[config.mk]
export PLATFORM = asap7
export DESIGN_NAME = activation_unit
export DESIGN_NICKNAME = d
export VERILOG_FILES = /design/src/rtl/activation_unit.sv
export SDC_FILE = /design/constraint.sdc
export NUM_CORES = 1
export LEC_CHECK = 0
export ABC_CLOCK_PERIOD_IN_PS = 220
export BUFFER_PORTS_ARGS = -buffer_cell BUFx2_ASAP7_75t_R
export CORE_MARGIN = 2.5
export CORE_UTILIZATION = 35
export CORNER = BC
export CTS_CLUSTER_DIAMETER = 10
export DETAILED_ROUTE_END_ITERATION = 8
export GPL_TIMING_DRIVEN = 0
export HOLD_SLACK_MARGIN = 10.0
export PLACE_DENSITY_LB_ADDON = 0.25
export SETUP_SLACK_MARGIN = 5.0
export SLEW_MARGIN = 20
export SYNTH_ARGS = -nofsm -noshare
export SYNTH_HDL_FRONTEND = slang
export SYNTH_SLANG_ARGS = --single-unit
[constraint.sdc]
# times in ps, capacitances in fF
create_clock -name clk -period 220 [get_ports clk]
set_input_delay 33 -clock clk [delete_from_list [all_inputs] [get_ports clk]]
set_output_delay 33 -clock clk [all_outputs]
set_load 0.5 [all_outputs]
[src/rtl/activation_unit.sv]
// activation_unit: post-accumulation activation stage for the FP32 neuron datapath.
// Applies identity / ReLU / leaky ReLU / clamp using only sign and exponent
// manipulation, then queues results in a first-word-fall-through FIFO that the
// next layer drains with a valid/ready handshake.
module activation_unit #(
   parameter int DEPTH      = 8,
   parameter int LEAK_SHIFT = 3
) (
   input  logic                     clk,
   input  logic                     rstn,
   input  logic                     flush,
   input  logic                     acc_valid,
   input  logic [31:0]              acc_data,
   input  logic [1:0]               act_sel,
   output logic                     out_valid,
   input  logic                     out_ready,
   output logic [31:0]              out_data,
   output logic [$clog2(DEPTH):0]   count,
   output logic                     fifo_full,
   output logic                     overflow
);

   localparam int AW = $clog2(DEPTH);
   localparam int CW = AW + 1;

   localparam logic [1:0]  SEL_IDENT = 2'b00;
   localparam logic [1:0]  SEL_RELU  = 2'b01;
   localparam logic [1:0]  SEL_LEAKY = 2'b10;
   localparam logic [1:0]  SEL_CLAMP = 2'b11;

   localparam logic [31:0] QNAN      = 32'h7FC0_0000;
   localparam logic [31:0] ONE       = 32'h3F80_0000;
   localparam logic [7:0]  LEAK_E    = 8'(LEAK_SHIFT);
   localparam logic [7:0]  E_ONE     = 8'd127;
   localparam logic [7:0]  E_MAX     = 8'd255;

   // pipeline registers
   logic          s1_valid;
   logic [31:0]   s1_data;
   logic [1:0]    s1_sel;
   logic          s2_valid;
   logic [31:0]   s2_data;

   // FIFO storage and bookkeeping
   logic [31:0]   mem [DEPTH];
   logic [AW-1:0] wr_ptr;
   logic [AW-1:0] rd_ptr;
   logic          pop;
   logic          push_ok;
   logic          push_drop;

   // field split of the stage 1 operand
   logic          in_s;
   logic [7:0]    in_e;
   logic [22:0]   in_m;
   logic          is_nan;
   logic          is_zero_like;
   logic [31:0]   signed_zero;
   logic [31:0]   act_result;

   assign in_s         = s1_data[31];
   assign in_e         = s1_data[30:23];
   assign in_m         = s1_data[22:0];
   assign is_nan       = (in_e == E_MAX) && (in_m != 23'd0);
   // zero and denormal are both handled as a signed zero
   assign is_zero_like = (in_e == 8'd0);
   assign signed_zero  = {in_s, 31'd0};

   // Stage 1: capture the accumulator sum and its mode select
   always_ff @(posedge clk) begin
      if (!rstn) begin
         s1_valid <= 1'b0;
         s1_data  <= 32'd0;
         s1_sel   <= 2'b00;
      end else if (flush) begin
         s1_valid <= 1'b0;
      end else begin
         s1_valid <= acc_valid;
         if (acc_valid) begin
            s1_data <= acc_data;
            s1_sel  <= act_sel;
         end
      end
   end

   // Activation function on the stage 1 operand, bit manipulation only
   always_comb begin
      act_result = s1_data;
      if (is_nan) begin
         act_result = QNAN;
      end else begin
         unique case (s1_sel)
            SEL_IDENT: begin
               act_result = is_zero_like ? signed_zero : s1_data;
            end
            SEL_RELU: begin
               if (in_s || is_zero_like)
                  act_result = 32'd0;
               else
                  act_result = s1_data;
            end
            SEL_LEAKY: begin
               if (!in_s) begin
                  act_result = is_zero_like ? 32'd0 : s1_data;
               end else if (in_e == E_MAX) begin
                  // -inf scaled by a positive factor is still -inf
                  act_result = s1_data;
               end else if (in_e > LEAK_E) begin
                  // multiply by 2^-LEAK_SHIFT by lowering the exponent
                  act_result = {1'b1, in_e - LEAK_E, in_m};
               end else begin
                  // result would be denormal or below; flush to -0
                  act_result = 32'h8000_0000;
               end
            end
            SEL_CLAMP: begin
               if (in_e >= E_ONE)
                  act_result = {in_s, ONE[30:0]};
               else if (is_zero_like)
                  act_result = signed_zero;
               else
                  act_result = s1_data;
            end
            default: act_result = s1_data;
         endcase
      end
   end

   // Stage 2: register the activation result alongside its valid bit
   always_ff @(posedge clk) begin
      if (!rstn) begin
         s2_valid <= 1'b0;
         s2_data  <= 32'd0;
      end else if (flush) begin
         s2_valid <= 1'b0;
      end else begin
         s2_valid <= s1_valid;
         if (s1_valid)
            s2_data <= act_result;
      end
   end

   // FIFO handshake decode; a full FIFO still takes a write when it pops in the same cycle
   assign out_valid = (count != CW'(0));
   assign fifo_full = (count == CW'(DEPTH));
   assign pop       = out_valid && out_ready;
   assign push_ok   = s2_valid && (!fifo_full || pop);
   assign push_drop = s2_valid && fifo_full && !pop;
   assign out_data  = out_valid ? mem[rd_ptr] : 32'd0;

   // FIFO storage write; storage itself needs no reset since count gates visibility
   always_ff @(posedge clk) begin
      if (rstn && !flush && push_ok)
         mem[wr_ptr] <= s2_data;
   end

   // FIFO pointers, occupancy and sticky overflow flag
   always_ff @(posedge clk) begin
      if (!rstn || flush) begin
         wr_ptr   <= '0;
         rd_ptr   <= '0;
         count    <= '0;
         overflow <= 1'b0;
      end else begin
         if (push_ok)
            wr_ptr <= wr_ptr + AW'(1);
         if (pop)
            rd_ptr <= rd_ptr + AW'(1);
         if (push_ok && !pop)
            count <= count + CW'(1);
         else if (pop && !push_ok)
            count <= count - CW'(1);
         if (push_drop)
            overflow <= 1'b1;
      end
   end

endmodule

==> results by group, run 1 <==
Synthesis
  • Cell area after synthesis: roughly 230 um2
  • Sequential-to-total area share from yosys stat: 0.422
  • Top-area cell type share of the netlist area: 0.422
  • Area leader, netlist: DFFHQNx1
  • Synthesized area per cell: ~0.13 um2
  • Syn_nets: 1833
  • Most frequent cell after synthesis: DFFHQNx1
  • Largest cells by area after synthesis: DFFHQNx1 (42%), NAND2x1 (11%), OA211x2 (8.5%), AOI21x1 (6.7%), OA21x2 (5.8%)
  • Async S/R FF share, synth: 0
  • Seq cells post-synth: approximately 340
  • Post-synth top cells: DFFHQNx1 (338), NAND2x1 (297), OA211x2 (170)
  • Syn Inst Count: between 1500 and 2000
  • Top FF cell, synth: DFFHQNx1
  • Distinct cells, synth: 40
  • Synth warn: 1

Layout
  • Nets: approximately 2100
  • Layout cell share with drive strength beyond 1: 0.445
  • Fill cells: 3164
  • Sequential standard cell area: slightly below 100 um2
  • Area Overhead vs Synth: 17.8%
  • Area of the multi-input gates: 114 um2
  • Final instance area: 275 um2
  • N_diodes: 0

Setup path
  • Slack of the worst reg-to-reg path: -10 ps
  • CP arrival: ~270 ps
  • Crit path largest cell delay: 42 ps
  • Critical path peak fanout: 10
  • Worst-case reg-to-reg path depth: 10
  • CP endpoint: out_data[27]
  • Worst path bufs/invs: 4
  • Crit path launch type: register
  • CP cell instances: BUFx3 -> BUFx6f -> BUFx12f -> NAND2x1 -> OA211x2 -> OR3x1 -> OA211x2 -> BUFx3
  • Worst Path Required: roughly 190 ps
  • Cell class contributing the biggest share of worst-path delay: buffers and inverters
  • CP Depth: 8
  • R2R Path Start: count[1]
  • Crit. End Element: output pin
  • CP Class: register to output pin
  • FF-to-FF End: count[2]
  • Slowest cell on crit path: DFFHQNx1

Detailed routing
  • Vias: roughly 17000
  • DRC: 0
  • M3 WL: ~2800 um
  • M2 wire length: between 2000 and 3000 um
  • Routed wire per std cell: 2.53 um
  • DRT antenna net count: 0
  • First-pass DRT Iterations: 4
  • DR iter-0 viols: about 310
  • Wirelength, routed: about 5800 um
  • Vias per std cell: ~7.3
  • WL M4: between 300 and 400 um
  • Highest metal used: M5

CTS
  • TritonCTS clock tree: built
  • CTS max path bufs: 3
  • Worst-skew pair later-pin latency: 72 ps
  • H-tree lvl count: 1
  • Clk slew on worst S/H paths: between 15 and 20 ps
  • Clock Sink Count: between 300 and 400
  • Root Driver: BUFx8
  • CTS Buf Count: 22

GRT
  • First-pass GRT wire length: around 8400 um
  • Global route total overflow: 0
  • Gr usage total: 0.0687
  • Largest net degree at the start of global routing: 24
  • Vias in the first global route: between 10000 and 15000

STA
  • Fin Clk Skew: 7.76 ps
  • Final WS setup: -82.0 ps
  • Sum Neg Setup Slack: -2475 ps
  • Final setup vio count: 34
  • Final Critical Period: 302 ps
  • Final slew viol count: 0
  • Worst hold slack: approximately 15 ps
  • Worst Max-Slew Pin Slew: around 61 ps
  • Rel. slew slack: 0.808
  • Final hold violation count: 0
  • Fmax: about 3.3 GHz
  • RSZ-0062 raised after global routing: yes
  • Fin crit share: 1.37

Place
  • Place WS: -35.2 ps
  • IO Port Bufs: between 70 and 80
  • Detail Placement HPWL: around 4200 um
  • Area after DPL: roughly 250 um2
  • GPL Wtd Cong: 0.558

Status
  • Status: complete, but fails checks
  • Failing checks: negative setup slack

Floorplanning
  • DIE WIDTH: just over 30 um
  • Initial Util: 0.358
  • Row count: 94
  • Die height: between 30 and 40 um
  • Die area: between 900 and 1000 um2
  • I/O Pins: a little under 80
  • Core ar.: 654 um2

Pwr
  • Overall power: 0.00519 W
  • Power Dens Cells: 18800 nW/um2
  • Worst vdd ir: approximately 0.0083 V
  • Leak: roughly 220 nW

Hold path
  • Worst Hold Class: input port to register
  • Hold Path Depth: 4
  • Critical hold path startpoint: rstn

Job
  • Max-cap viol count: 0
-- cell usage in the layout, fill, tap and decap left out, drive strengths merged, types with 13 or more instances in the layout --
cell and instances:
AO21 25, AOI21 134, NOR2 13, DFFHQN 338
BUF 429, AND3 37, OA21 132, OA211 170
OAI22 21, NAND2 297, INV 157, OR3 76
AND2 150, AND4 13
-- power breakdown --
group / switching [W] / internal (W) / total (W)
Clock: 0.000931 / 0.00125 / 0.00218
Sequential: 0.0000595 / 0.00242 / 0.00248
Combinational: 0.000226 / 0.000304 / 0.000530
-- worst register-to-register path, stage delays in order, from the launching register on --
cell      delay [ps]
DFFHQNx2          43
BUFx3             15
BUFx6f            13
INVx3              5
OR5x1             36
NAND2x1           15
FAx1              18
INVx1             15
AND4x1            28
OA21x2            18
OA21x2            15
-- per-layer routing --
layer | global-route usage | vias to the layer above
M1 | - | 6473
M2 | 0.168 | 9352
M3 | 0.141 | 773
M4 | 0.0137 | 75
M5 | 0.00843 | 0
M6 | 0 | 0
M7 | 0 | -
-- cell families after synthesis --
logic type,share of synthesized area
buf+inv,0.0898
flops,0.422
compound gates,0.250
xor+xnor,0.00480
simple gates,0.233
fa+ha+maj,0.000873
-- registers in the layout (all words and copies together), names as in the netlist, named ones only --
signal    count
mem         256
s2_valid      1
rd_ptr        3
overflow      1
s1_data      32
count         4
s1_valid      1
s1_sel        2
s2_data      32
wr_ptr        3
-- worst min-delay path by stage --
stage	endpoint	slack, ps
after floorplan	mem[0][17]	35
after global placement	mem[0][17]	36
after detailed placement	mem[0][17]	37
after CTS	s1_data[28]	11
after global routing	s1_data[30]	13
final	s2_data[26]	15
-- area by class of cell --
cell class              count  area share
inverters                 157      0.0252
flip-flops and latches    338       0.358
multi-input cells        1128       0.415
clock inverters             6     0.00720
repair buffers            227      0.0675
well taps                 236      0.0250
plain buffers             170      0.0678
clock buffers              32      0.0341
-- metrics by stage --
step | util | cells
after global placement | 0.377 | 2105
final | 0.421 | 2294
after global routing | 0.421 | 2294
after floorplan | - | 1793
after detailed placement | 0.377 | 2105
after CTS | 0.411 | 2264
-- timing repair --
item	CTS	global route
endpoints found under the hold margin	50	0
gates resized for setup	76	107
setup buffers	7	15
hold buffers	113	0
gates cloned	1	15
pin swaps	7	25
endpoints found under the setup margin	272	201
(Power assumes the default switching activity.)
==> run 2, diff against run 1 <==
--- a/config.mk
+++ b/config.mk
@@ -10,6 +10,7 @@
 export CORE_MARGIN = 2.5
 export CORE_UTILIZATION = 35
 export CORNER = BC
+export CTS_BUF_LIST = BUFx2_ASAP7_75t_R
 export CTS_CLUSTER_DIAMETER = 10
 export DETAILED_ROUTE_END_ITERATION = 8
 export GPL_TIMING_DRIVEN = 0
==> run 2 against run 1 <==
  * Clock power fell by 38%
  * Clock-buffer cell count rose by 53
  * Power fell by 15%
  * Sequential share of layout area fell by 1.4 points
  * Register-to-register slack barely moved
  * Combinational power rose by 5.7%
  * Largest power group unchanged
  * Setup slack got worse by 7.3 ps
  * Wire length rose by 6.6%
  * Critical path type unchanged
  * First-iteration DRC count fell by 3.8%
  * Flip-flop and latch count did not move
  * The flow still finishes with violations (negative setup slack)
==> results by group, run 2 (synthesis gave the netlist of run 1 again) <==
Status
  • Status: complete, but fails checks (unchanged)
  • Failing checks: negative setup slack (unchanged)

Pwr
  • Power Dens Cells: 15300 nW/um2 (was 18800 nW/um2)
  • Clk pwr share: 0.310 (was 0.420)
  • Comb power frac: 0.128 (was 0.102)
  • Worst vdd ir: 0.00385 V (was 0.00833 V)
  • Reg power frac: 0.562 (was 0.478)
  • Net Sw Frac: 0.261 (was 0.234)
  • Internal power: 0.00324 W (was 0.00397 W)
  • Psw: 0.00115 W (was 0.00122 W)
  • Leak: 233 nW (was 221 nW)
  • Overall power: 0.00439 W (was 0.00519 W)

Layout
  • Commonest non-fill, non-tap cell in the layout: BUFx2 (was DFFHQNx1)
  • Nets: 2239 (was 2084)
  • Area of the multi-input gates: 118 um2 (was 114 um2)
  • Layout cell share with drive strength beyond 1: 0.496 (was 0.445)
  • Fill cells: 3235 (was 3164)
  • Max reg flops: 256 (unchanged)
  • Area Overhead vs Synth: 22.4% (was 17.8%)
  • N_diodes: 0 (unchanged)
  • Sequential standard cell area: 98.6 um2 (unchanged)
  • Biggest regs: mem x256, s1_data x32, s2_data x32 (unchanged)
  • Most frequent cells in the layout: BUFx2 (430), DFFHQNx1 (336), NAND2x1 (282) (was DFFHQNx1 (336), NAND2x1 (296), BUFx2 (265))
  • Final core occ: 0.438 (was 0.421)
  • Top reg by flops: mem (unchanged)

Place
  • IO Port Bufs: 76 (unchanged)
  • Detail Placement HPWL: 4170 um (unchanged)
  • GPL Wtd Cong: 0.558 (unchanged)

STA
  • Final Critical Period: 309 ps (was 302 ps)
  • Worst Max-Slew Pin Slew: 62.1 ps (was 61.3 ps)
  • Final hold violation count: 0 (unchanged)
  • Rel. slew slack: 0.806 (was 0.808)
  • Final WS setup: -89.3 ps (was -82.0 ps)
  • Fin Clk Skew: 8.17 ps (was 7.76 ps)
  • Worst hold slack: 22.3 ps (was 15.0 ps)
  • Fin crit share: 1.41 (was 1.37)
  • Final slew viol count: 0 (unchanged)
  • RSZ-0062 raised after global routing: yes (unchanged)
  • Final setup vio count: 160 (was 34)
  • Fmax: 3.23 GHz (was 3.31 GHz)

GRT
  • Largest net degree at the start of global routing: 16 (was 24)
  • Global route total overflow: 0 (unchanged)
  • First-pass GRT wire length: 8630 um (was 8440 um)
  • Gr usage total: 0.0706 (was 0.0687)
  • Vias in the first global route: 15451 (was 14927)

Floorplanning
  • I/O Pins: 78 (unchanged)
  • Core ar.: 654 um2 (unchanged)
  • Die area: 951 um2 (unchanged)
  • Row count: 94 (unchanged)
  • Die height: 30.8 um (unchanged)
  • DIE WIDTH: 30.8 um (unchanged)
  • Initial Util: 0.358 (unchanged)

Detailed routing
  • DRT antenna net count: 0 (unchanged)
  • DRC: 0 (unchanged)
  • Vias per std cell: 7.18 (was 7.27)
  • DR iter-0 viols: 301 (was 313)
  • WL M4: 479 um (was 387 um)
  • Vias: 17715 (was 16673)
  • Highest metal used: M5 (unchanged)
  • M3 WL: 2990 um (was 2800 um)
  • Wirelength, routed: 6190 um (was 5810 um)
  • M2 wire length: 2590 um (was 2530 um)
  • Routed wire per std cell: 2.51 um (was 2.53 um)
  • First-pass DRT Iterations: 4 (unchanged)

Hold path
  • Worst Hold Class: input port to register (unchanged)

CTS
  • Clock Sink Count: 338 (unchanged)
  • CTS Buf Count: 58 (was 22)
  • Clk slew on worst S/H paths: 18 ps (about the same)
  • CTS max path bufs: 3 (unchanged)
  • Worst-skew pair later-pin latency: 82 ps (was 72 ps)
  • TritonCTS clock tree: built (unchanged)
  • H-tree lvl count: 2 (was 1)
  • Root Driver: BUFx2 (was BUFx8)

Setup path
  • Worst path bufs/invs: 4 (unchanged)
  • CP arrival: 276 ps (was 269 ps)
  • Crit path launch type: register (unchanged)
  • CP cell instances: BUFx6f -> BUFx4f -> BUFx6f -> OA211x2 -> OR3x1 -> OA211x2 -> BUFx2 (was BUFx3 -> BUFx6f -> BUFx12f -> NAND2x1 -> OA211x2 -> OR3x1 -> OA211x2 -> BUFx3)
  • Crit. End Element: output pin (unchanged)
  • Cell class contributing the biggest share of worst-path delay: buffers and inverters (unchanged)
  • Worst Path Required: 187 ps (about the same)
  • Critical path peak fanout: 10 (unchanged)
  • Crit path largest cell delay: 39 ps (was 42 ps)
  • CP Class: register to output pin (unchanged)
  • Slowest cell on crit path: DFFHQNx1 (unchanged)

Job
  • Max-cap viol count: 0 (unchanged)
## run 2: timing repair
action,4_1_cts,5_1_grt
pin swaps,9,18
endpoints found under the setup margin,271,258
hold buffers,155,31
gates resized for setup,91,208
setup buffers,8,46
hold endpoints to repair,57,31
gates cloned,1,30
## run 2: worst paths after layout
path                             startpoint      endpoint  slack (ps)  depth (start not counted)
worst max-delay path               register  out_data[27]         -89                          7
worst max register to register     count[2]    mem[3][22]         -10                          9
worst min register to register  s1_data[16]   s2_data[16]          37                          1
worst min-delay path              out_ready      overflow          22                          7
## run 2: area by class of cell
cell class                      instances  share of cell area
Sequential cell                       338               0.344
Clock buffer                           85              0.0217
Timing Repair Buffer                  345               0.104
Buffer                                170              0.0686
Clock inverter                          6             0.00127
Inverter                              157              0.0244
Multi-Input combinational cell       1129               0.411
Tap cell                              236              0.0240
## run 2: power by group through the flow
| stage | sequential, W | combinational [W] | clock [W] |
|---|---|---|---|
| after floorplan | 0.00255 | 0.000378 | 0 |
| after global placement | 0.00256 | 0.000459 | 0 |
| after detailed placement | 0.00256 | 0.000462 | 0 |
| after CTS | 0.00247 | 0.000534 | 0.00137 |
| after global routing | 0.00247 | 0.000584 | 0.00147 |
| final | 0.00247 | 0.000560 | 0.00136 |
## run 2: routing by layer
metal | GRT usage | up-vias
M1 | - | 6804
M2 | 0.168 | 9849
M3 | 0.142 | 918
M4 | 0.0192 | 144
M5 | 0.0124 | 0
M6 | 0 | 0
M7 | 0 | -
## run 2: worst register-to-register path, delay by kind of cell (launching register included)
kind	cells	stage delay, ps
flops	1	45
compound gates	2	42
simple gates	3	62
buf+inv	4	69
## run 2: through the flow
stage | cell area, um2 | setup WS, ps | TNS [ps] | cells
floorplan | 234 | -8.05 | -8.05 | 1793
global placement | 246 | -35.8 | -1713 | 2105
detailed placement | 246 | -35.2 | -1810 | 2105
CTS | 267 | -92.9 | -2934 | 2360
global route | 286 | -108 | -5049 | 2466
finish | 286 | -89.3 | -3284 | 2466
==> run 3, diff against run 2 <==
--- a/config.mk
+++ b/config.mk
@@ -15,6 +15,7 @@
 export DETAILED_ROUTE_END_ITERATION = 8
 export GPL_TIMING_DRIVEN = 0
 export HOLD_SLACK_MARGIN = 10.0
+export MAX_ROUTING_LAYER = M5
 export PLACE_DENSITY_LB_ADDON = 0.25
 export SETUP_SLACK_MARGIN = 5.0
 export SLEW_MARGIN = 20
==> constraint.sdc (replaced) <==
# times in ps, capacitances in fF
create_clock -name clk -period 220 [get_ports clk]
set_input_delay 66 -clock clk [delete_from_list [all_inputs] [get_ports clk]]
set_output_delay 66 -clock clk [all_outputs]
set_load 0.5 [all_outputs]
==> run 3 against run 2 <==
  * The run still ends with negative setup slack unresolved
  * Core utilization increased by 0.62 points
  * First-iteration DRC count increased by 3.3%
  * Setup slack got worse by 37 ps
==> results by group, run 3 (synthesis gave the netlist of run 1 again) <==
Detailed routing
  • DR iter-0 viols: 311 (was 301)
  • Wirelength, routed: 6220 um (was 6190 um)
  • Vias per std cell: 7.20 (was 7.18)
  • DRC: 0 (unchanged)
  • First-pass DRT Iterations: 3 (was 4)
  • Vias: 16998 (was 17715)
  • Routed wire per std cell: 2.63 um (was 2.51 um)
  • DRT antenna net count: 0 (unchanged)

Layout
  • Commonest non-fill, non-tap cell in the layout: DFFHQNx1 (was BUFx2)
  • Area Overhead vs Synth: 24.2% (was 22.4%)
  • Nets: 2132 (was 2239)
  • Most frequent cells in the layout: DFFHQNx1 (335), BUFx2 (302), NAND2x1 (208) (was BUFx2 (430), DFFHQNx1 (336), NAND2x1 (282))
  • Layout cell share with drive strength beyond 1: 0.508 (was 0.496)
  • Top reg by flops: mem (unchanged)
  • Biggest regs: mem x256, s1_data x32, s2_data x32 (unchanged)
  • N_diodes: 0 (unchanged)
  • Max reg flops: 256 (unchanged)

Floorplanning
  • Die height: 30.8 um (unchanged)
  • I/O Pins: 78 (unchanged)
  • DIE WIDTH: 30.8 um (unchanged)
  • Core ar.: 654 um2 (unchanged)
  • Initial Util: 0.358 (unchanged)
  • Row count: 94 (unchanged)
  • Die area: 951 um2 (unchanged)

Job
  • Max-cap viol count: 0 (unchanged)

STA
  • Fin Clk Skew: 8.85 ps (was 8.17 ps)
  • Final slew viol count: 0 (unchanged)
  • Final WS setup: -126 ps (was -89.3 ps)
  • Final Critical Period: 346 ps (was 309 ps)
  • Fin crit share: 1.57 (was 1.41)
  • Sum Neg Setup Slack: -9493 ps (was -3284 ps)
  • Worst hold slack: 26.0 ps (was 22.3 ps)
  • Fmax: 2.89 GHz (was 3.23 GHz)
  • Final setup vio count: 295 (was 160)
  • Worst Max-Slew Pin Slew: 69.1 ps (was 62.1 ps)
  • RSZ-0062 raised after global routing: yes (unchanged)
  • Rel. slew slack: 0.784 (was 0.806)
  • Final hold violation count: 0 (unchanged)

Setup path
  • Crit. End Element: output pin (unchanged)
  • CP arrival: 280 ps (was 276 ps)
  • Crit path launch type: register (unchanged)
  • Worst Path Required: 154 ps (was 187 ps)
  • Slack of the worst reg-to-reg path: -35 ps (was -10 ps)
  • CP Class: register to output pin (unchanged)
  • Critical path peak fanout: 10 (unchanged)

Pwr
  • Reg power frac: 0.566 (was 0.562)
  • Psw: 0.00115 W (about the same)
  • Leak: 248 nW (was 233 nW)
  • Comb power frac: 0.118 (was 0.128)
  • Worst vdd ir: 0.00391 V (was 0.00385 V)
  • Net Sw Frac: 0.263 (was 0.261)
  • Clk pwr share: 0.316 (was 0.310)
  • Power Dens Cells: 15000 nW/um2 (was 15300 nW/um2)
  • Internal power: 0.00321 W (was 0.00324 W)

GRT
  • Gr usage total: 0.0968 (was 0.0706)
  • Global route total overflow: 0 (unchanged)
  • First-pass GRT wire length: 8950 um (was 8630 um)
  • Vias in the first global route: 15532 (was 15451)
  • Largest net degree at the start of global routing: 17 (was 16)

CTS
  • CTS Buf Count: 59 (was 58)
  • H-tree lvl count: 2 (unchanged)
  • CTS max path bufs: 3 (unchanged)
  • Clock Sink Count: 338 (unchanged)
  • Clk slew on worst S/H paths: 18 ps (about the same)
  • TritonCTS clock tree: built (unchanged)
  • Worst-skew pair later-pin latency: 83 ps (was 82 ps)
  • Root Driver: BUFx2 (unchanged)

Status
  • Failing checks: negative setup slack (unchanged)
  • Status: complete, but fails checks (unchanged)

Place
  • GPL Wtd Cong: 0.607 (was 0.558)
  • Detail Placement HPWL: 4180 um (was 4170 um)
  • Place WS: -38.3 ps (was -35.2 ps)
  • IO Port Bufs: 76 (unchanged)

Hold path
  • Worst Hold Class: input port to register (unchanged)
[run 3: cell count changes in the layout (fill, tap and decap cells not counted), sizes merged]
cell	previous run	this run
BUF	600	491
INV	163	167
[run 3: what timing repair did]
| action | 4_1_cts | 5_1_grt |
|---|---|---|
| cloned | 28 | 11 |
| hold buffers | 70 | 2 |
| setup endpoints to repair | 271 | 299 |
| endpoints found under the hold margin | 36 | 2 |
| gates resized for setup | 226 | 214 |
| pin swaps | 13 | 12 |
| setup buffers | 35 | 27 |
[run 3: per-stage QoR]
| stage | area, um2 | total power [W] | util | std cells |
|---|---|---|---|---|
| floorplan | 236 | 0.00294 | - | 1793 |
| global placement | 248 | 0.00302 | 0.380 | 2105 |
| detailed placement | 248 | 0.00303 | 0.380 | 2105 |
| CTS | 275 | 0.00437 | 0.421 | 2332 |
| global route | 290 | 0.00450 | 0.444 | 2361 |
| finish | 290 | 0.00436 | 0.444 | 2361 |
[run 3: layout make-up]
type                    count  area [um2]
plain buffers             168        21.7
clock buffers              84        6.12
clock inverters            10       0.642
fillers                  3276         364
inverters                 157        7.04
multi-input cells        1129         123
flip-flops and latches    338        98.6
well taps                 236        6.88
repair buffers            239        25.7
[run 3: path summary, 6_finish.rpt]
| check | endpoint | startpoint | cells after the start |
|---|---|---|---|
| worst max-delay path | out_data[30] | register | 8 |
| worst min-delay path | s1_data[17] | acc_data[17] | 4 |
| worst max register to register | mem[1][8] | count[3] | 13 |
| worst min register to register | s2_data[1] | s1_data[1] | 1 |
[run 3: worst max-delay path, stage by stage (launching register included)]
cell,delay (ps)
DFFHQNx1,40
BUFx6f,18
BUFx12f,20
BUFx12f,15
NAND2x1,7
OA211x2,27
OR3x1,25
AND3x1,17
BUFx3,13
[run 3: layer usage]
| layer | routed length, um | global-route usage |
|---|---|---|
| M7 | 0 | - |
| M6 | 0 | - |
| M5 | 159 | 0.0172 |
| M4 | 439 | 0.0191 |
| M3 | 3110 | 0.154 |
| M2 | 2510 | 0.170 |
[run 3: power groups by stage]
stage / combinational (W) / clock [W] / sequential [W]
after floorplan: 0.000385 / 0 / 0.00255
after global placement: 0.000464 / 0 / 0.00256
after detailed placement: 0.000467 / 0 / 0.00256
after CTS: 0.000507 / 0.00140 / 0.00247
after global routing: 0.000538 / 0.00149 / 0.00247
final: 0.000515 / 0.00138 / 0.00247
